The PDK used here is ASAP7 with modified .lib files: the timing, capacitance and power values were changed, while the .lef, .gds and wire RC files are unchanged. All results below are for the modified .lib, and differ from what the original PDK gives.

**src/rtl/mux_pkg.sv**
```systemverilog
`default_nettype none
// ============================================================================
//  Module      : mux_pkg
//  Description : Mode encodings and a modulo increment shared by mux_rr_reg.
//  Revision    : 1.0 - initial release
// ============================================================================
package mux_pkg;

    localparam logic MODE_MANUAL = 1'b0;
    localparam logic MODE_RR     = 1'b1;

    // Explicit wrap so non-power-of-two channel counts stay in range.
    function automatic int unsigned mod_inc(input int unsigned value,
                                            input int unsigned modulus);
        return (value + 1 >= modulus) ? 0 : value + 1;
    endfunction

endpackage
`default_nettype wire

```
**src/rtl/rr_arbiter.sv**
```systemverilog
`default_nettype none
// ============================================================================
//  Module      : rr_arbiter
//  Description : Combinational round-robin arbiter; the search starts at i_ptr.
//  Revision    : 1.0 - initial release
// ============================================================================
module rr_arbiter #(
    parameter int CHANNELS = 4,
    parameter int SEL_W    = 2
) (
    input  logic [CHANNELS-1:0] i_req,
    input  logic [SEL_W-1:0]    i_ptr,
    output logic                o_grant_valid,
    output logic [SEL_W-1:0]    o_grant_idx
);

    logic [2*CHANNELS-1:0] w_dbl;
    logic [CHANNELS-1:0]   w_rot;
    logic [SEL_W:0]        w_off;
    logic [SEL_W:0]        w_sum;

    // Rotate requests so bit 0 is the pointer channel, then take the lowest set bit.
    always_comb begin
        w_dbl = {i_req, i_req} >> i_ptr;
        w_rot = w_dbl[CHANNELS-1:0];
        w_off = '0;
        for (int k = CHANNELS - 1; k >= 0; k--) begin
            if (w_rot[k]) begin
                w_off = (SEL_W+1)'(k);
            end
        end
        w_sum = {1'b0, i_ptr} + w_off;
        if (w_sum >= (SEL_W+1)'(CHANNELS)) begin
            w_sum = w_sum - (SEL_W+1)'(CHANNELS);
        end
        o_grant_valid = |i_req;
        o_grant_idx   = w_sum[SEL_W-1:0];
    end

endmodule
`default_nettype wire

```
**src/rtl/mux_rr_reg.sv**
```systemverilog
`default_nettype none
// ============================================================================
//  Module      : mux_rr_reg
//  Description : N-channel registered mux with valid/ready handshakes and
//                manual or round-robin channel selection.
//  Revision    : 1.0 - initial release
// ============================================================================
module mux_rr_reg
    import mux_pkg::*;
#(
    parameter  int WIDTH    = 8,
    parameter  int CHANNELS = 4,
    localparam int SEL_W    = $clog2(CHANNELS)
) (
    input  logic                      clk_in,
    input  logic                      rst_in,
    input  logic [CHANNELS*WIDTH-1:0] data_in,
    input  logic [CHANNELS-1:0]       valid_in,
    output logic [CHANNELS-1:0]       ready_out,
    input  logic                      mode_in,
    input  logic [SEL_W-1:0]          sel_in,
    output logic [WIDTH-1:0]          y_out,
    output logic                      y_valid_out,
    output logic [SEL_W-1:0]          y_sel_out,
    input  logic                      y_ready_in
);

    logic [WIDTH-1:0] r_y;
    logic             r_y_valid;
    logic [SEL_W-1:0] r_y_sel;
    logic [SEL_W-1:0] r_rr_ptr;

    logic             w_can_load;
    logic             w_rr_valid;
    logic [SEL_W-1:0] w_rr_idx;
    logic             w_man_valid;
    logic             w_grant_valid;
    logic [SEL_W-1:0] w_grant;
    logic             w_xfer;
    logic [WIDTH-1:0] w_data_sel;

    rr_arbiter #(
        .CHANNELS (CHANNELS),
        .SEL_W    (SEL_W)
    ) u_rr_arbiter (
        .i_req         (valid_in),
        .i_ptr         (r_rr_ptr),
        .o_grant_valid (w_rr_valid),
        .o_grant_idx   (w_rr_idx)
    );

    // Out-of-range select matches no channel, so it simply never grants.
    always_comb begin
        w_man_valid = 1'b0;
        for (int k = 0; k < CHANNELS; k++) begin
            if (sel_in == SEL_W'(k) && valid_in[k]) begin
                w_man_valid = 1'b1;
            end
        end
    end

    assign w_can_load    = !r_y_valid || y_ready_in;
    assign w_grant_valid = (mode_in == MODE_RR) ? w_rr_valid : w_man_valid;
    assign w_grant       = (mode_in == MODE_RR) ? w_rr_idx   : sel_in;
    assign w_xfer        = w_can_load && w_grant_valid;

    always_comb begin
        w_data_sel = '0;
        for (int k = 0; k < CHANNELS; k++) begin
            if (w_grant == SEL_W'(k)) begin
                w_data_sel = data_in[k*WIDTH +: WIDTH];
            end
        end
    end

    generate
        for (genvar k = 0; k < CHANNELS; k++) begin : g_ready
            assign ready_out[k] = !rst_in && w_xfer && (w_grant == SEL_W'(k));
        end
    endgenerate

    always_ff @(posedge clk_in) begin
        if (rst_in) begin
            r_y       <= '0;
            r_y_valid <= 1'b0;
            r_y_sel   <= '0;
            r_rr_ptr  <= '0;
        end else if (w_can_load) begin
            if (w_grant_valid) begin
                r_y       <= w_data_sel;
                r_y_sel   <= w_grant;
                r_y_valid <= 1'b1;
                if (mode_in == MODE_RR) begin
                    r_rr_ptr <= SEL_W'(mod_inc(32'(w_grant), CHANNELS));
                end
            end else begin
                r_y_valid <= 1'b0;
            end
        end
    end

    assign y_out       = r_y;
    assign y_valid_out = r_y_valid;
    assign y_sel_out   = r_y_sel;

endmodule
`default_nettype wire

```
**config.mk**
```make
export PLATFORM = asap7
export DESIGN_NAME = mux_rr_reg
export DESIGN_NICKNAME = d
export VERILOG_FILES = /design/src/rtl/mux_pkg.sv /design/src/rtl/rr_arbiter.sv /design/src/rtl/mux_rr_reg.sv
export SDC_FILE = /design/constraint.sdc
export NUM_CORES = 1
export LEC_CHECK = 0
export BUFFER_PORTS_ARGS = -buffer_cell BUFx2_ASAP7_75t_R
export CAP_MARGIN = 20
export CORE_MARGIN = 1.2
export CORE_UTILIZATION = 48
export CORNER = TC
export DETAILED_ROUTE_END_ITERATION = 8
export MAX_ROUTING_LAYER = M5
export PLACE_DENSITY = 0.81
export SYNTH_ARGS = -nofsm -noshare
export SYNTH_HDL_FRONTEND = slang
export SYNTH_SLANG_ARGS = --single-unit
export TC_NLDM_LIB_FILES = /design/modified/asap7sc7p5t_AO_RVT_TT_nldm_211120.lib /design/modified/asap7sc7p5t_INVBUF_RVT_TT_nldm_220122.lib /design/modified/asap7sc7p5t_OA_RVT_TT_nldm_211120.lib /design/modified/asap7sc7p5t_SIMPLE_RVT_TT_nldm_211120.lib /design/modified/asap7sc7p5t_SEQ_RVT_TT_nldm_220123.lib
```
**constraint.sdc**
```tcl
# times in ps, capacitances in fF
create_clock -name clk_in -period 537 [get_ports clk_in]
set_input_delay 80.55 -clock clk_in [delete_from_list [all_inputs] [get_ports clk_in]]
set_output_delay 80.55 -clock clk_in [all_outputs]
set_load 0.5 [all_outputs]
```
**asap7_excerpts/config.mk**
```make
# Some lines of asap7/config.mk
# A value set with ?= is a default, which the design's own settings replace.
export DONT_USE_CELLS          = *x1p*_ASAP7* *xp*_ASAP7*
export DONT_USE_CELLS          += SDF* ICG*
export MIN_ROUTING_LAYER       ?= M2
export MIN_CLK_ROUTING_LAYER   ?= M4
export MAX_ROUTING_LAYER       ?= M7
```
**asap7_excerpts/tech.lef**
```lef
# Some lines of asap7/lef/asap7_tech_1x_201209.lef
LAYER M2
  TYPE ROUTING ;
  DIRECTION HORIZONTAL ;
  WIDTH 0.018 ;
  PITCH 0.045 0.036 ;
END M2
LAYER M3
  TYPE ROUTING ;
  DIRECTION VERTICAL ;
  PITCH 0.036 ;
  WIDTH 0.018 ;
END M3
LAYER M4
  TYPE ROUTING ;
  DIRECTION HORIZONTAL ;
  PITCH 0.048 ;
  WIDTH 0.024 ;
END M4
LAYER M5
  TYPE ROUTING ;
  DIRECTION VERTICAL ;
  PITCH 0.048 ;
  WIDTH 0.024 ;
END M5
LAYER M6
  TYPE ROUTING ;
  DIRECTION HORIZONTAL ;
  PITCH 0.064 ;
  WIDTH 0.032 ;
END M6
LAYER M7
  TYPE ROUTING ;
  DIRECTION VERTICAL ;
  PITCH 0.064 ;
  WIDTH 0.032 ;
  TYPE ROUTING ;
  DIRECTION VERTICAL ;
END M7
# Some lines of asap7/lef/asap7sc7p5t_28_R_1x_220121a.lef
SITE asap7sc7p5t
  CLASS CORE ;
  SIZE 0.054 BY 0.270 ;
END asap7sc7p5t
```
**asap7_excerpts/setRC.tcl**
```tcl
# Some lines of asap7/setRC.tcl
# kohm/um and fF/um, for estimates until the routed wires are extracted.
set_layer_rc -layer M2 -resistance 4.62311E-02 -capacitance 1.84542E-01
set_layer_rc -layer M3 -resistance 3.63251E-02 -capacitance 1.53955E-01
set_layer_rc -layer M4 -resistance 2.03083E-02 -capacitance 1.89434E-01
set_layer_rc -layer M5 -resistance 1.93005E-02 -capacitance 1.71593E-01
set_layer_rc -layer M6 -resistance 1.18619E-02 -capacitance 1.76146E-01
set_layer_rc -layer M7 -resistance 1.25311E-02 -capacitance 1.47030E-01
set_wire_rc -signal -resistance 3.23151E-02 -capacitance 1.73323E-01
set_wire_rc -clock -resistance 5.13971E-02 -capacitance 1.44549E-01
```
**asap7_excerpts/modified/cells.lib**
```liberty
/* modified .lib: these are not the original PDK's values */
/* Excerpt of the modified library that the flow read. It holds, for a selection of cell families,
   the type with the most total area after synthesis of run 1. It also covers part of the worst
   setup path after layout of run 1. Delay tables are given for some arcs of that path, cut to the
   rows and columns near its slews and loads. Of an arc's conditions, only those that set its delay
   on the path are kept. The other tables are samples, cut to their first index points. All files
   have the units and conditions of the first. Everything else is left out. */
/* /design/modified/asap7sc7p5t_AO_RVT_TT_nldm_211120.lib (modified) */
library (asap7sc7p5t_AO_RVT_TT_nldm_211120) {
  delay_model : table_lookup;
  capacitive_load_unit (1,ff);
  leakage_power_unit : "1pW";
  time_unit : "1ps";
  voltage_unit : "1V";
  nom_voltage : 0.7;
  lu_table_template (delay_template_7x7_x1) {
    variable_1 : input_net_transition;
    variable_2 : total_output_net_capacitance;
  }
  cell (AOI21x1_ASAP7_75t_R) {
    area : 0.11664;
    leakage_power () {
      value : 81.2538;
    }
    pin (Y) {
      direction : output;
      function : "(!A1 * !B) + (!A2 * !B)";
      timing () {
        related_pin : "A1";
        timing_sense : negative_unate;
        timing_type : combinational;
        cell_rise (delay_template_7x7_x1) {
          index_1 ("5, 10, 20");
          index_2 ("0.36, 0.72, 1.44");
          values ( \
            "6.99039, 8.29768, 10.8096", \
            "8.0574, 9.35229, 11.8793", \
            "9.64945, 11.2083, 14.0164" \
          );
        }
      }
    }
    pin (A1) {
      direction : input;
      capacitance : 1.34615;
    }
    pin (A2) {
      direction : input;
      capacitance : 1.16558;
    }
    pin (B) {
      direction : input;
      capacitance : 1.37259;
    }
  }
}
/* /design/modified/asap7sc7p5t_INVBUF_RVT_TT_nldm_220122.lib (modified) */
library (asap7sc7p5t_INVBUF_RVT_TT_nldm_211120) {
  lu_table_template (delay_template_7x7_x1) {
    variable_1 : input_net_transition;
    variable_2 : total_output_net_capacitance;
  }
  cell (BUFx2_ASAP7_75t_R) {
    area : 0.0729;
    pin (Y) {
      direction : output;
      function : "A";
      timing () {
        related_pin : "A";
        timing_sense : positive_unate;
        timing_type : combinational;
        cell_rise (delay_template_7x7_x1) {
          index_1 ("5, 10, 20");
          index_2 ("1.44, 2.88");
          values ( \
            "25.5373, 30.5371", \
            "28.2179, 33.1127", \
            "33.0895, 38.0174" \
          );
        }
      }
    }
    pin (A) {
      direction : input;
      capacitance : 0.635792;
    }
  }
  cell (BUFx6f_ASAP7_75t_R) {
    area : 0.1458;
    leakage_power () {
      value : 372.438;
    }
    pin (Y) {
      direction : output;
      function : "A";
    }
    pin (A) {
      direction : input;
      capacitance : 1.43142;
    }
  }
  cell (INVx1_ASAP7_75t_R) {
    area : 0.04374;
    leakage_power () {
      value : 30.1837;
    }
    pin (Y) {
      direction : output;
      function : "!A";
      timing () {
        related_pin : "A";
        timing_sense : negative_unate;
        timing_type : combinational;
        cell_rise (delay_template_7x7_x1) {
          index_1 ("5, 10, 20, 40, 80");
          index_2 ("0.72, 1.44, 2.88, 5.76, 11.52");
          values ( \
            "6.07829, 8.6603, 13.7064, 23.7385, 43.7282", \
            "7.65544, 10.222, 15.2354, 25.2894, 45.2685", \
            "10.202, 13.4364, 18.6248, 28.5626, 48.4368", \
            "13.8071, 18.2148, 24.8478, 35.1665, 55.0114", \
            "18.5537, 24.7485, 34.0918, 47.8012, 68.5988" \
          );
        }
      }
    }
    pin (A) {
      direction : input;
      capacitance : 0.60133;
    }
  }
}
/* /design/modified/asap7sc7p5t_OA_RVT_TT_nldm_211120.lib (modified) */
library (asap7sc7p5t_OA_RVT_TT_nldm_211120) {
  lu_table_template (delay_template_7x7_x1) {
    variable_1 : input_net_transition;
    variable_2 : total_output_net_capacitance;
  }
  power_lut_template (power_template_7x7_x1) {
    variable_1 : input_transition_time;
    variable_2 : total_output_net_capacitance;
  }
  cell (OA211x2_ASAP7_75t_R) {
    area : 0.11664;
    leakage_power () {
      value : 144.186;
    }
    pin (Y) {
      direction : output;
      function : "(A1 * B * C) + (A2 * B * C)";
      timing () {
        related_pin : "B";
        timing_sense : positive_unate;
        timing_type : combinational;
        when : "(A1 * A2 * C)";
        cell_fall (delay_template_7x7_x1) {
          index_1 ("10, 20");
          index_2 ("2.88, 5.76, 11.52, 23.04");
          values ( \
            "49.8713, 57.6673, 70.7251, 94.5144", \
            "53.874, 61.7229, 74.7928, 98.5982" \
          );
        }
      }
      internal_power () {
        related_pin : "C";
        when : "(!A1 * A2 * B)";
        rise_power (power_template_7x7_x1) {
          index_1 ("5, 10");
          index_2 ("1.44, 2.88");
          values ( \
            "0.155083, 0.160177", \
            "0.153459, 0.158668" \
          );
        }
      }
    }
    pin (A1) {
      direction : input;
      capacitance : 0.541782;
    }
    pin (A2) {
      direction : input;
      capacitance : 0.573768;
    }
    pin (B) {
      direction : input;
      capacitance : 0.437131;
    }
    pin (C) {
      direction : input;
      capacitance : 0.448944;
    }
  }
}
/* /design/modified/asap7sc7p5t_SIMPLE_RVT_TT_nldm_211120.lib (modified) */
library (asap7sc7p5t_SIMPLE_RVT_TT_nldm_211120) {
  lu_table_template (delay_template_7x7_x1) {
    variable_1 : input_net_transition;
    variable_2 : total_output_net_capacitance;
  }
  power_lut_template (power_template_7x7_x1) {
    variable_1 : input_transition_time;
    variable_2 : total_output_net_capacitance;
  }
  cell (AND2x2_ASAP7_75t_R) {
    area : 0.08748;
    leakage_power () {
      value : 112.34;
    }
    pin (Y) {
      direction : output;
      function : "(A * B)";
      timing () {
        related_pin : "A";
        timing_sense : positive_unate;
        timing_type : combinational;
        cell_rise (delay_template_7x7_x1) {
          index_1 ("5, 10, 20");
          index_2 ("1.44, 2.88, 5.76");
          values ( \
            "20.014, 23.7046, 30.1166", \
            "21.2616, 24.941, 31.3777", \
            "23.6393, 27.3124, 33.7327" \
          );
        }
      }
    }
    pin (A) {
      direction : input;
      capacitance : 0.599324;
    }
    pin (B) {
      direction : input;
      capacitance : 0.652639;
    }
  }
  cell (NAND2x1_ASAP7_75t_R) {
    area : 0.08748;
    leakage_power () {
      value : 84.849;
    }
    pin (Y) {
      direction : output;
      function : "(!A) + (!B)";
      timing () {
        related_pin : "A";
        timing_sense : negative_unate;
        timing_type : combinational;
        cell_fall (delay_template_7x7_x1) {
          index_1 ("10, 20, 40");
          index_2 ("0.72, 1.44");
          values ( \
            "11.8085, 14.6604", \
            "14.2532, 17.6088", \
            "17.718, 21.8542" \
          );
        }
      }
    }
    pin (A) {
      direction : input;
      capacitance : 1.18822;
    }
    pin (B) {
      direction : input;
      capacitance : 1.1884;
    }
  }
  cell (NOR2x1_ASAP7_75t_R) {
    area : 0.08748;
    leakage_power () {
      value : 38.5695;
    }
    pin (Y) {
      direction : output;
      function : "(!A * !B)";
    }
    pin (A) {
      direction : input;
      capacitance : 1.34182;
    }
    pin (B) {
      direction : input;
      capacitance : 1.36302;
    }
  }
  cell (NOR2x2_ASAP7_75t_R) {
    area : 0.1458;
    pin (Y) {
      direction : output;
      function : "(!A * !B)";
      timing () {
        related_pin : "A";
        timing_sense : negative_unate;
        timing_type : combinational;
        cell_rise (delay_template_7x7_x1) {
          index_1 ("40, 80");
          index_2 ("5.76, 11.52, 23.04");
          values ( \
            "26.6517, 38.1922, 60.2797", \
            "33.569, 47.3329, 70.8634" \
          );
        }
      }
    }
    pin (A) {
      direction : input;
      capacitance : 2.58726;
    }
    pin (B) {
      direction : input;
      capacitance : 2.74811;
    }
  }
  cell (OR3x1_ASAP7_75t_R) {
    area : 0.08748;
    leakage_power () {
      value : 67.1748;
    }
    pin (Y) {
      direction : output;
      function : "(A) + (B) + (C)";
      timing () {
        related_pin : "C";
        timing_sense : positive_unate;
        timing_type : combinational;
        cell_fall (delay_template_7x7_x1) {
          index_1 ("20, 40, 80");
          index_2 ("0.72, 1.44");
          values ( \
            "42.0694, 46.9183", \
            "47.048, 51.9448", \
            "54.1769, 59.2816" \
          );
        }
      }
      internal_power () {
        related_pin : "C";
        rise_power (power_template_7x7_x1) {
          index_1 ("5, 10, 20");
          index_2 ("0.72, 1.44, 2.88");
          values ( \
            "0.0821086, 0.085544, 0.088508", \
            "0.0790813, 0.0824528, 0.0859546", \
            "0.0759302, 0.0785665, 0.0814476" \
          );
        }
      }
    }
    pin (A) {
      direction : input;
      capacitance : 0.715726;
    }
    pin (B) {
      direction : input;
      capacitance : 0.669205;
    }
    pin (C) {
      direction : input;
      capacitance : 0.669551;
    }
  }
}
/* /design/modified/asap7sc7p5t_SEQ_RVT_TT_nldm_220123.lib (modified) */
library (asap7sc7p5t_SEQ_RVT_TT_nldm_220123) {
  lu_table_template (delay_template_7x7) {
    variable_1 : input_net_transition;
    variable_2 : total_output_net_capacitance;
  }
  power_lut_template (passive_power_template_7x1) {
    variable_1 : input_transition_time;
  }
  cell (DFFHQNx1_ASAP7_75t_R) {
    area : 0.2916;
    leakage_power () {
      value : 128.653;
    }
    pin (QN) {
      direction : output;
      function : "IQN";
    }
    pin (CLK) {
      direction : input;
      capacitance : 0.550694;
      internal_power () {
        when : "(!D * !QN)";
        fall_power (passive_power_template_7x1) {
          index_1 ("5, 10, 20");
          values ( \
            "0.579575, 0.576109, 0.570151" \
          );
        }
      }
    }
    pin (D) {
      direction : input;
      capacitance : 0.648234;
    }
    ff (IQN,IQNN) {
      clocked_on : "CLK";
      next_state : "!D";
    }
  }
  cell (DFFHQNx2_ASAP7_75t_R) {
    area : 0.30618;
    pin (QN) {
      direction : output;
      function : "IQN";
      timing () {
        related_pin : "CLK";
        timing_sense : non_unate;
        timing_type : rising_edge;
        cell_fall (delay_template_7x7) {
          index_1 ("10, 20, 40");
          index_2 ("2.88, 5.76, 11.52");
          values ( \
            "95.1691, 108.983, 129.164", \
            "100.036, 113.844, 134.027", \
            "108.355, 122.168, 142.355" \
          );
        }
      }
    }
    pin (CLK) {
      direction : input;
      capacitance : 0.550836;
    }
    pin (D) {
      direction : input;
      capacitance : 0.648474;
    }
    ff (IQN,IQNN) {
      clocked_on : "CLK";
      next_state : "!D";
    }
  }
}
```
Results with the modified .lib:
# Use of the excerpt's cells after synthesis of run 1
[synth_cells_by_type] lib_cell="DFFHQNx1" count=13 area_um2=3.791
[synth_cells_by_type] lib_cell="OA211x2" count=12 area_um2=1.400
[synth_cells_by_type] lib_cell="OR3x1" count=15 area_um2=1.312
[synth_cells_by_type] lib_cell="INVx1" count=20 area_um2=0.875
[synth_cells_by_type] lib_cell="NAND2x1" count=10 area_um2=0.875
[synth_cells_by_type] lib_cell="AOI21x1" count=7 area_um2=0.816
[synth_cells_by_type] lib_cell="NOR2x1" count=9 area_um2=0.787
[synth_cells_by_type] lib_cell="BUFx6f" count=4 area_um2=0.583
[synth_cells_by_type] lib_cell="AND2x2" count=5 area_um2=0.437
[synth_cells_by_type] lib_cell="BUFx2" count=3 area_um2=0.219
[synth_cells_by_type] lib_cell="NOR2x2" count=1 area_um2=0.146
[synth_cells_by_type] lib_cell="other types (16)" count=42 area_um2=4.841
[synth_cells_by_type] lib_cell="total" count=141 area_um2=16.082

# Cell delays on the worst setup path of the routed design of run 1
# Loads are pin plus wire capacitance. Wire resistance can move a delay away from a plain table lookup.
[layout_path_start] path_kind="register to output" launch_clock_arrival_ps=67.3
[layout_path_arcs] lib_cell="DFFHQNx2" arc="CLK to QN" edges="rise to fall" input_wire_delay_ps=0.0 in_slew_ps=39.3 load_cap_fF=4.01 cell_delay_ps=113.2 t_out_ps=180.5
[layout_path_arcs] lib_cell="INVx1" arc="A to Y" edges="fall to rise" input_wire_delay_ps=0.6 in_slew_ps=52.2 load_cap_fF=3.28 cell_delay_ps=29.1 t_out_ps=210.3
[layout_path_arcs] lib_cell="NAND2x1" arc="A to Y" edges="rise to fall" input_wire_delay_ps=0.2 in_slew_ps=36.0 load_cap_fF=0.53 cell_delay_ps=16.0 t_out_ps=226.4
[layout_path_arcs] lib_cell="OA211x2" arc="B to Y" edges="fall to fall" input_wire_delay_ps=0.0 in_slew_ps=13.6 load_cap_fF=8.44 cell_delay_ps=64.8 t_out_ps=291.3
[layout_path_arcs] lib_cell="NOR2x2" arc="A to Y" edges="fall to rise" input_wire_delay_ps=0.6 in_slew_ps=49.3 load_cap_fF=6.68 cell_delay_ps=29.9 t_out_ps=321.8
[layout_path_arcs] lib_cell="NAND2x2" arc="A to Y" edges="rise to fall" input_wire_delay_ps=0.7 in_slew_ps=45.7 load_cap_fF=5.40 cell_delay_ps=28.6 t_out_ps=351.1
[layout_path_arcs] lib_cell="OR3x1" arc="C to Y" edges="fall to fall" input_wire_delay_ps=0.6 in_slew_ps=35.3 load_cap_fF=0.71 cell_delay_ps=45.8 t_out_ps=397.5
[layout_path_arcs] lib_cell="INVx1" arc="A to Y" edges="fall to rise" input_wire_delay_ps=0.0 in_slew_ps=18.4 load_cap_fF=0.64 cell_delay_ps=9.5 t_out_ps=407.0
[layout_path_arcs] lib_cell="BUFx2" arc="A to Y" edges="rise to rise" input_wire_delay_ps=0.0 in_slew_ps=10.0 load_cap_fF=0.67 cell_delay_ps=25.6 t_out_ps=432.6
[layout_path_end] t_arrival_ps=432.7 required_time_ps=456.4 setup_slack_ps=23.7

Results with the modified .lib:
==> results.py, run 1 <==
metrics = {
    "detailed_routing": {
        "postRouteAntennaNets": 0,
        "routedWlPerCell_um": 1.53,
        "m3WireLength_um": 164,
        "wl_um": 366,
        "firstDrtPassIters": 2,
        "drt_iter0_drc": 7,
        "num_vias": 1407,
        "viasPerCell": 5.86,
        "m2_length_um": 139,
        "routed-wl-m4_um": 26,
        "drt_drc_violations_left": 0,
    },
    "finish": {
        "final_util_pct": 68.6,
        "num-fill-cells": 191,
        "syn2layout_area_growth_pct": 31.9,
        "drive_above_1_share_pct": 53.0,
        "final_cells": 240,
        "final_nets": 243,
        "antenna_cells": 0,
    },
    "global_routing": {
        "grt_overflow": 0,
        "grt_max_degree": 14,
        "grt_usage_pct": 8.63,
        "grt_pass1_wl_um": 588,
        "grt_pass1_vias": 1424,
    },
    "clocking": {
        "cts-buffers-inserted": 3,
        "cts_max_level": 1,
        "cts_tree": "built",
        "hold_buffers": 0,
        "cts_buffer_depth": 2,
        "clk_latency_ps": 67,
        "root_buffer": "BUFx2",
        "cts_sinks": 13,
        "clkSlewWorstSetupHoldPaths_ps": 40,
    },
    "placed_design": {
        "dpl.cell_count": 231,
        "post-dp-hpwl_um": 308,
        "port_buffers": 56,
        "routabilityCongestion": 0.535,
    },
    "floorplan": {
        "fp.dieH_um": 8.19,
        "placementRows": 20,
        "floorplan.initialDensity_pct": 52.0,
        "chipWidth_um": 8.19,
        "placeableCoreArea_um2": 30.9,
        "dieArea_um2": 67.0,
        "ios": 57,
    },
    "synthesis": {
        "async_reset_ff_share_pct": 0,
        "yosysTopAreaCell": "DFFHQNx1",
        "netlist_instances": 141,
        "synth-seq-cells": 13,
        "netlist_area_um2": 16.1,
        "yosys-top-cells-count": "20 x INVx1, 15 x OR3x1, 13 x DFFHQNx1",
        "yosys_most_used_dff": "DFFHQNx1",
        "synth_cell_types": 27,
        "synth_nets": 183,
        "ys_seq_area_share_pct": 23.6,
        "avgSynthCellArea_um2": 0.114,
        "synth_top_area_share_pct": 23.6,
        "ys_warn_count": 1,
        "synth.most_common_cell": "INVx1",
        "synth_top_cells_by_area": "DFFHQNx1 24%, OA211x2 8.7%, OR3x1 8.2%",
    },
    "sta": {
        "final-hold-violation-count": 0,
        "timing.hold.ws_ps": 41.5,
        "fin_worst_skew_ps": 4.18,
        "fmax_ghz": 1.95,
        "drv_slew": 0,
        "worst_pin_slew_ps": 113,
        "setup-violations-final": 0,
        "relSlewSlack_pct": 64.8,
        "min_period_over_period_pct": 95.6,
        "period_needed_ps": 513,
        "fin_setup_tns_ps": 0,
        "rsz0062_at_grt": "no",
    },
    "power_and_ir_drop": {
        "intPower_uw": 60.6,
        "p_seq_share_pct": 38.1,
        "switching_power_uw": 35.3,
        "power_density_nw_per_um2": 4520,
        "power.share.clock_pct": 17.1,
        "pwr-share-comb_pct": 44.8,
        "switching_share_pct": 36.8,
        "p_leak_uw": 0.0129,
        "vdd_ir_drop_max_mv": 2.75,
    },
    "critical_path": {
        "startpoint_type": "register",
        "endpoint_kind": "output pin",
        "worst-path-buf-inv": 3,
        "required_ps": 456,
        "crit_fanout": 8,
        "cp_cell_sequence": "INVx1, NAND2x1, OA211x2, NOR2x2, NAND2x2, OR3x1, INVx1, BUFx2",
        "slowest_delay_ps": 113,
        "slowest_stage": "DFFHQNx2",
        "arrival_ps": 433,
        "critPathMostFrequentCell": "INVx1",
        "critPathTopFamily": "simple AND/OR/NAND/NOR gates",
        "crit_type": "register to output pin",
    },
    "flow_run": {
        "drv_cap": 0,
    },
    "min_path": {
        "min-delay-path-class": "input pin to register",
    },
    "run_status": {
        "outcome": "complete, no violations",
    },
}
power groups by stage:
stage	registers, µW	logic, µW	clock network (µW)
CTS	36.6	41.8	16.5
floorplan	37.6	32.0	0
global route	36.8	45.3	17.6
global placement	37.8	40.6	0
detailed placement	37.9	40.9	0
finish	36.5	43.0	16.4
layout make-up:
| class | instances | area, µm² | share of cell area, % |
|---|---|---|---|
| clock buffers | 3 | 0.219 | 1.03 |
| clock inverters | 1 | 0.0437 | 0.206 |
| inverters | 21 | 0.933 | 4.40 |
| multi-input cells | 98 | 10.3 | 48.4 |
| flip-flops and latches | 13 | 3.81 | 17.9 |
| well taps | 40 | 1.17 | 5.50 |
| repair buffers | 64 | 4.78 | 22.5 |
kinds of logic (layout without fill, tap and decap cells):
family                 Yosys count  in the layout  synth area share (%)
and+or+nand+nor                 49             49                  28.1
buffers and inverters           30             89                  13.0
AOI/OAI and AO/OA               49             49                  35.4
DFF                             13             13                  23.6
tightest hold or removal path, stage by stage:
cell and delay, ps:
BUFx2 23, AO21x1 17, AO32x1 19
per-layer routing:
metal / share of wire, % / GRT usage (%) / vias up
M1: - / - / 608
M2: 38 / 14.3 / 671
M3: 45 / 12.9 / 92
M4: 7.1 / 1.10 / 36
M5: 9.6 / 4.17 / 0
M6: 0 / - / 0
M7: 0 / - / -
flip-flops by register name (all words and copies together), names as in the netlist:
name,count
y_sel_out,2
y_valid_out,1
y_out,8
r_rr_ptr,2
final timing paths:
check	startpoint	slack, ps	end	depth (start not counted)
worst max-delay path	r_rr_ptr[1]	24	ready_out[2]	8
worst min-delay path	data_in[15]	41	y_out[7]	3
worst max register to register	r_rr_ptr[1]	133	y_out[5]	8
worst min register to register	y_out[7]	91	y_out[7]	2
through the flow:
step / instance area [µm²] / setup slack (ps) / total power (µW)
CTS: 20.9 / 11.7 / 94.8
floorplan: 16.1 / 91.1 / 69.5
global placement: 20.4 / 64.8 / 78.4
detailed placement: 20.4 / 60.1 / 78.8
global route: 21.2 / 3.76 / 99.8
finish: 21.2 / 23.7 / 95.9
cell usage in the layout (no fill, tap or decap), types with 6 or more instances in the layout:
| cell type | synthesis | routed |
|---|---|---|
| OA211x2 | 12 | 12 |
| BUFx3 | 1 | 8 |
| OR3x1 | 15 | 15 |
| AO21x1 | 8 | 8 |
| INVx1 | 20 | 21 |
| NOR2x1 | 9 | 9 |
| DFFHQNx1 | 13 | 12 |
| OA22x2 | 6 | 6 |
| AOI21x1 | 7 | 7 |
| BUFx2 | 3 | 59 |
| OA21x2 | 9 | 9 |
| NAND2x1 | 10 | 9 |
repair_timing:
item / CTS / global route
setup buffers: 1 / 4
gates resized for setup: 2 / 0
endpoints found under the setup margin: 1 / 1
No activity file was read; power rests on OpenSTA's default activity.
==> run 2: changes to the inputs <==
- CORE_MARGIN: 1.2 -> 1.5
- CTS_CLUSTER_DIAMETER: unset -> 20
- PLACE_DENSITY: 0.81 -> unset
- PLACE_DENSITY_LB_ADDON: unset -> 0.08
Results with the modified .lib:
==> run 2 against run 1 <==
Effect of this change: maximum frequency down 1.4%; cell area down 0.69%; die area rose by 15%; sequential power about the same; worst hold slack got worse by 0.51 ps; critical path depth did not move; register-to-register slack got worse by 24 ps; clock skew rose by 1.7 ps; worst setup slack got worse by 7.3 ps; cell count fell by 0.42%; via count rose by 4.9%; first-iteration DRC count is 130% higher; critical path type unchanged; highest routed layer unchanged.
==> results.py, run 2 (same netlist as run 1, synthesis figures left out) <==
metrics = {
    "run_status": {
        "outcome": "complete, no violations",
    },
    "finish": {
        "seq_area_um2": 3.81,
        "antenna_cells": 0,
        "syn2layout_area_growth_pct": 31.0,
        "multi_input_area_um2": 10.2,
        "final_nets": 242,
        "largest_reg_flops": 8,
        "num-fill-cells": 199,
        "drive_above_1_share_pct": 52.3,
        "mostFrequentLayoutCell": "BUFx2",
        "final_cell_mix": "59 x BUFx2, 21 x INVx1, 15 x OR3x1, 12 x OA211x2, 12 x DFFHQNx1",
    },
    "detailed_routing": {
        "routedWlPerCell_um": 1.67,
        "wl_um": 400,
        "routed-wl-m4_um": 25,
        "drt_iter0_drc": 16,
        "firstDrtPassIters": 4,
        "m2_length_um": 141,
        "drt_drc_violations_left": 0,
        "viasPerCell": 6.18,
        "postRouteAntennaNets": 0,
        "top_layer_used": "M5",
        "num_vias": 1476,
        "m3WireLength_um": 180,
    },
    "floorplan": {
        "ios": 57,
        "placeableCoreArea_um2": 30.9,
        "fp.dieH_um": 8.79,
        "placementRows": 20,
        "dieArea_um2": 77.2,
        "floorplan.initialDensity_pct": 52.0,
        "chipWidth_um": 8.79,
    },
    "placed_design": {
        "routabilityCongestion": 0.521,
        "port_buffers": 56,
        "post-dp-hpwl_um": 340,
        "dpl_worst_slack_ps": 80.8,
    },
    "sta": {
        "worst_pin_slew_ps": 112,
        "setup-violations-final": 0,
        "rsz0062_at_grt": "no",
        "finalWorstSetupSlack_ps": 16.4,
        "fmax_ghz": 1.92,
        "min_period_over_period_pct": 96.9,
        "fin_worst_skew_ps": 5.92,
        "period_needed_ps": 521,
        "relSlewSlack_pct": 65.0,
        "final-hold-violation-count": 0,
        "fin_setup_tns_ps": 0,
        "drv_slew": 0,
    },
    "flow_run": {
        "drv_cap": 0,
    },
    "clocking": {
        "clk_latency_ps": 68,
        "cts-buffers-inserted": 3,
        "cts_sinks": 13,
        "cts_buffer_depth": 2,
        "cts_tree": "built",
        "root_buffer": "BUFx2",
        "clkSlewWorstSetupHoldPaths_ps": 41,
        "cts_max_level": 1,
    },
    "critical_path": {
        "slowest_delay_ps": 118,
        "slowest_stage": "DFFHQNx2",
        "startpoint_type": "register",
        "cp_cell_sequence": "INVx1, NAND2x1, OA211x2, NOR2x2, NAND2x1, OR3x1, INVx1, BUFx2",
        "rr_worst_depth": 8,
        "crit_type": "register to output pin",
        "worst-path-buf-inv": 3,
        "critPathTopFamily": "simple AND/OR/NAND/NOR gates",
        "endpoint_kind": "output pin",
        "crit_fanout": 9,
        "cp_num_cells": 8,
        "required_ps": 456,
        "arrival_ps": 440,
    },
    "power_and_ir_drop": {
        "vdd_ir_drop_max_mv": 2.23,
        "power_density_nw_per_um2": 4540,
        "p_leak_uw": 0.0128,
    },
    "global_routing": {
        "grt_usage_pct": 8.20,
        "grt_max_degree": 15,
        "grt_overflow": 0,
        "grt_pass1_wl_um": 627,
        "grt_pass1_vias": 1510,
    },
    "min_path": {
        "min_path_cells": 3,
        "min-delay-path-class": "input pin to register",
    },
}
==> run 2: cell types whose count changed in the layout (fill, tap and decap cells not counted) <==
| cell | change |
|---|---|
| BUFx3 | -1 |
| NAND2x2 | -1 |
| NAND2x1 | +1 |
==> run 2: area by class of cell <==
cell class / count / area share [%]
inverters: 21 / 4.43
flip-flops and latches: 13 / 18.1
clock buffers: 3 / 1.04
clock inverters: 1 / 0.208
multi-input cells: 98 / 48.4
repair buffers: 63 / 22.3
well taps: 40 / 5.54
==> run 2: worst paths after layout <==
kind	slack, ps	end	startpoint
hold / removal	41	y_out[7]	data_in[15]
setup reg to reg	109	y_out[6]	r_rr_ptr[1]
hold reg to reg	96	y_out[7]	y_out[7]
setup / recovery	16	ready_out[2]	r_rr_ptr[1]
==> run 2: where the power goes <==
part,switching (µW),internal (µW),total (µW)
clock,10.7,5.79,16.5
combinational,21.6,21.0,42.6
sequential,3.10,33.5,36.6
total,35.3,60.3,95.6
==> run 2: through the flow <==
| stage | instance area, µm² | power (µW) | cells | hold WS [ps] | utilization [%] |
|---|---|---|---|---|---|
| floorplan | 16.1 | 69.5 | 141 | 91.7 | - |
| global placement | 20.4 | 78.6 | 231 | 95.1 | 66.1 |
| detailed placement | 20.4 | 79.2 | 231 | 97.7 | 66.1 |
| CTS | 20.7 | 94.8 | 235 | 40.8 | 67.0 |
| global route | 21.1 | 99.2 | 239 | 39.2 | 68.2 |
| finish | 21.1 | 95.6 | 239 | 41.0 | 68.2 |
==> run 2: metal layers <==
layer,global-route usage [%],vias up
M7,-,-
M6,-,0
M5,4.76,0
M4,2.23,35
M3,11.7,91
M2,12.4,744
M1,-,606
==> run 2: tightest hold or removal path, cell delays in order <==
cell,delay (ps)
BUFx2,23
AO21x1,18
AO32x1,19
==> run 2: what timing repair did <==
| action | 4_1_cts | 5_1_grt |
|---|---|---|
| gates cloned | 0 | 0 |
| resized for setup | 1 | 0 |
| hold buffers | 0 | 0 |
| endpoints found under the setup margin | 1 | 1 |
| setup buffers | 0 | 4 |
==> run 3: changes to the inputs <==
- CORE_UTILIZATION: 48 -> 50
- clock period: 537 -> 610 ps (I/O delays scaled with it)
Results with the modified .lib:
==> run 3 against run 2 <==
Effect of this change: first-iteration DRC count up 100%; power decreased by 14%; sequential cell count did not move; cell area fell by 2.6%; non-clock buffer count is 6 lower; sequential power decreased by 12%; largest cell class unchanged; sequential share of layout area up 0.40 points; critical endpoint unchanged; clock power fell by 15%; combinational power decreased by 16%; worst hold slack better by 14 ps; critical path depth is the same.
==> results.py, run 3 (same netlist as run 1, synthesis figures left out) <==
metrics = {
    "run_status": {
        "outcome": "complete, no violations",
    },
    "global_routing": {
        "grt_pass1_vias": 1476,
        "grt_overflow": 0,
        "grt_usage_pct": 8.09,
        "grt_max_degree": 17,
        "grt_pass1_wl_um": 617,
    },
    "min_path": {
        "min-delay-path-class": "input pin to register",
    },
    "sta": {
        "fmax_ghz": 1.74,
        "fin_setup_tns_ps": 0,
        "final-hold-violation-count": 0,
        "relSlewSlack_pct": 63.3,
        "min_period_over_period_pct": 94.3,
        "period_needed_ps": 575,
        "setup-violations-final": 0,
        "rsz0062_at_grt": "no",
        "drv_slew": 0,
        "fin_worst_skew_ps": 2.74,
        "worst_pin_slew_ps": 118,
    },
    "critical_path": {
        "arrival_ps": 484,
        "startpoint_type": "register",
        "endpoint_kind": "output pin",
        "crit_fanout": 12,
        "crit_type": "register to output pin",
        "required_ps": 519,
    },
    "flow_run": {
        "drv_cap": 0,
    },
    "power_and_ir_drop": {
        "intPower_uw": 51.7,
        "vdd_ir_drop_max_mv": 2.33,
        "power.share.clock_pct": 17.2,
        "p_leak_uw": 0.0121,
        "switching_power_uw": 30.2,
        "power_density_nw_per_um2": 3990,
        "pwr-share-comb_pct": 43.5,
        "switching_share_pct": 36.8,
        "p_seq_share_pct": 39.3,
    },
    "detailed_routing": {
        "routedWlPerCell_um": 1.68,
        "drt_iter0_drc": 32,
        "postRouteAntennaNets": 0,
        "drt_drc_violations_left": 0,
        "viasPerCell": 6.28,
        "wl_um": 392,
        "num_vias": 1463,
        "firstDrtPassIters": 3,
    },
    "clocking": {
        "post_cts_resized": 0,
        "cts_sinks": 13,
        "hold_buffers": 0,
        "cts_max_level": 1,
        "postCtsSetupBuffers": 0,
        "clk_latency_ps": 66,
        "cts-buffers-inserted": 3,
        "cts_tree": "built",
        "root_buffer": "BUFx2",
        "clkSlewWorstSetupHoldPaths_ps": 40,
        "cts_buffer_depth": 2,
    },
    "floorplan": {
        "ios": 57,
        "floorplan.initialDensity_pct": 53.0,
        "placementRows": 20,
        "chipWidth_um": 8.67,
        "dieArea_um2": 75.2,
        "placeableCoreArea_um2": 30.3,
        "fp.dieH_um": 8.67,
    },
    "finish": {
        "mostFrequentLayoutCell": "BUFx2",
        "final_nets": 236,
        "antenna_cells": 0,
        "drive_above_1_share_pct": 50.3,
        "final_cell_mix": "59 x BUFx2, 21 x INVx1, 15 x OR3x1, 13 x DFFHQNx1, 12 x OA211x2",
        "syn2layout_area_growth_pct": 27.6,
        "largest_reg_flops": 8,
        "final_cells": 233,
    },
    "placed_design": {
        "routabilityCongestion": 0.517,
        "port_buffers": 56,
        "dpl.cell_count": 229,
        "post-dp-hpwl_um": 337,
    },
}
==> run 3: worst max-delay path, cell delays in order, from the launching register on <==
cell,delay [ps]
DFFHQNx1,119
INVx1,31
NAND2x1,26
OA211x2,59
NOR2x2,39
NAND2x1,64
OR3x1,41
INVx1,8
BUFx2,27
==> run 3: power groups by stage <==
stage               sequential, µW  combinational [µW]  clock [µW]
detailed placement            33.4                35.7           0
global route                  32.4                37.5        15.1
CTS                           32.2                35.8        14.2
finish                        32.2                35.6        14.1
floorplan                     33.1                28.1           0
global placement              33.3                35.2           0
==> run 3: per-layer routing <==
layer  global-route usage [%]  vias up  wire, µm
M1                          -      594         -
M2                       12.2      720       131
M3                       11.2      105       172
M4                       2.77       44        40
M5                       4.60        0        48
M6                          -        0         0
M7                          -        -         0
==> run 3: stage by stage <==
step / setup WS [ps] / utilization [%] / hold slack (ps) / cell area, µm² / total power (µW)
6_report: 34.7 / 67.7 / 54.5 / 20.5 / 81.9
5_1_grt: 13.5 / 67.7 / 51.7 / 20.5 / 84.9
4_1_cts: 34.4 / 67.7 / 53.5 / 20.5 / 82.3
3_5_place_dp: 105 / 66.8 / 95.8 / 20.3 / 69.0
3_3_place_gp: 111 / 66.8 / 95.1 / 20.3 / 68.6
2_1_floorplan: 142 / - / 92.0 / 16.1 / 61.2
==> run 3: cell type report <==
class                   count  area, µm²
multi-input cells          98       10.2
fillers                   190       9.80
repair buffers             57       4.17
flip-flops and latches     13       3.79
well taps                  40       1.17
inverters                  21      0.933
clock buffers               3      0.219
clock inverters             1     0.0437
==> run 3: final timing paths <==
kind | start | end | slack (ps) | cells after the start
hold reg to reg | y_out[7] | y_out[7] | 93 | 2
hold / removal | data_in[15] | y_out[7] | 54 | 3
setup reg to reg | r_rr_ptr[1] | y_out[5] | 175 | 7
setup / recovery | r_rr_ptr[1] | ready_out[2] | 35 | 8
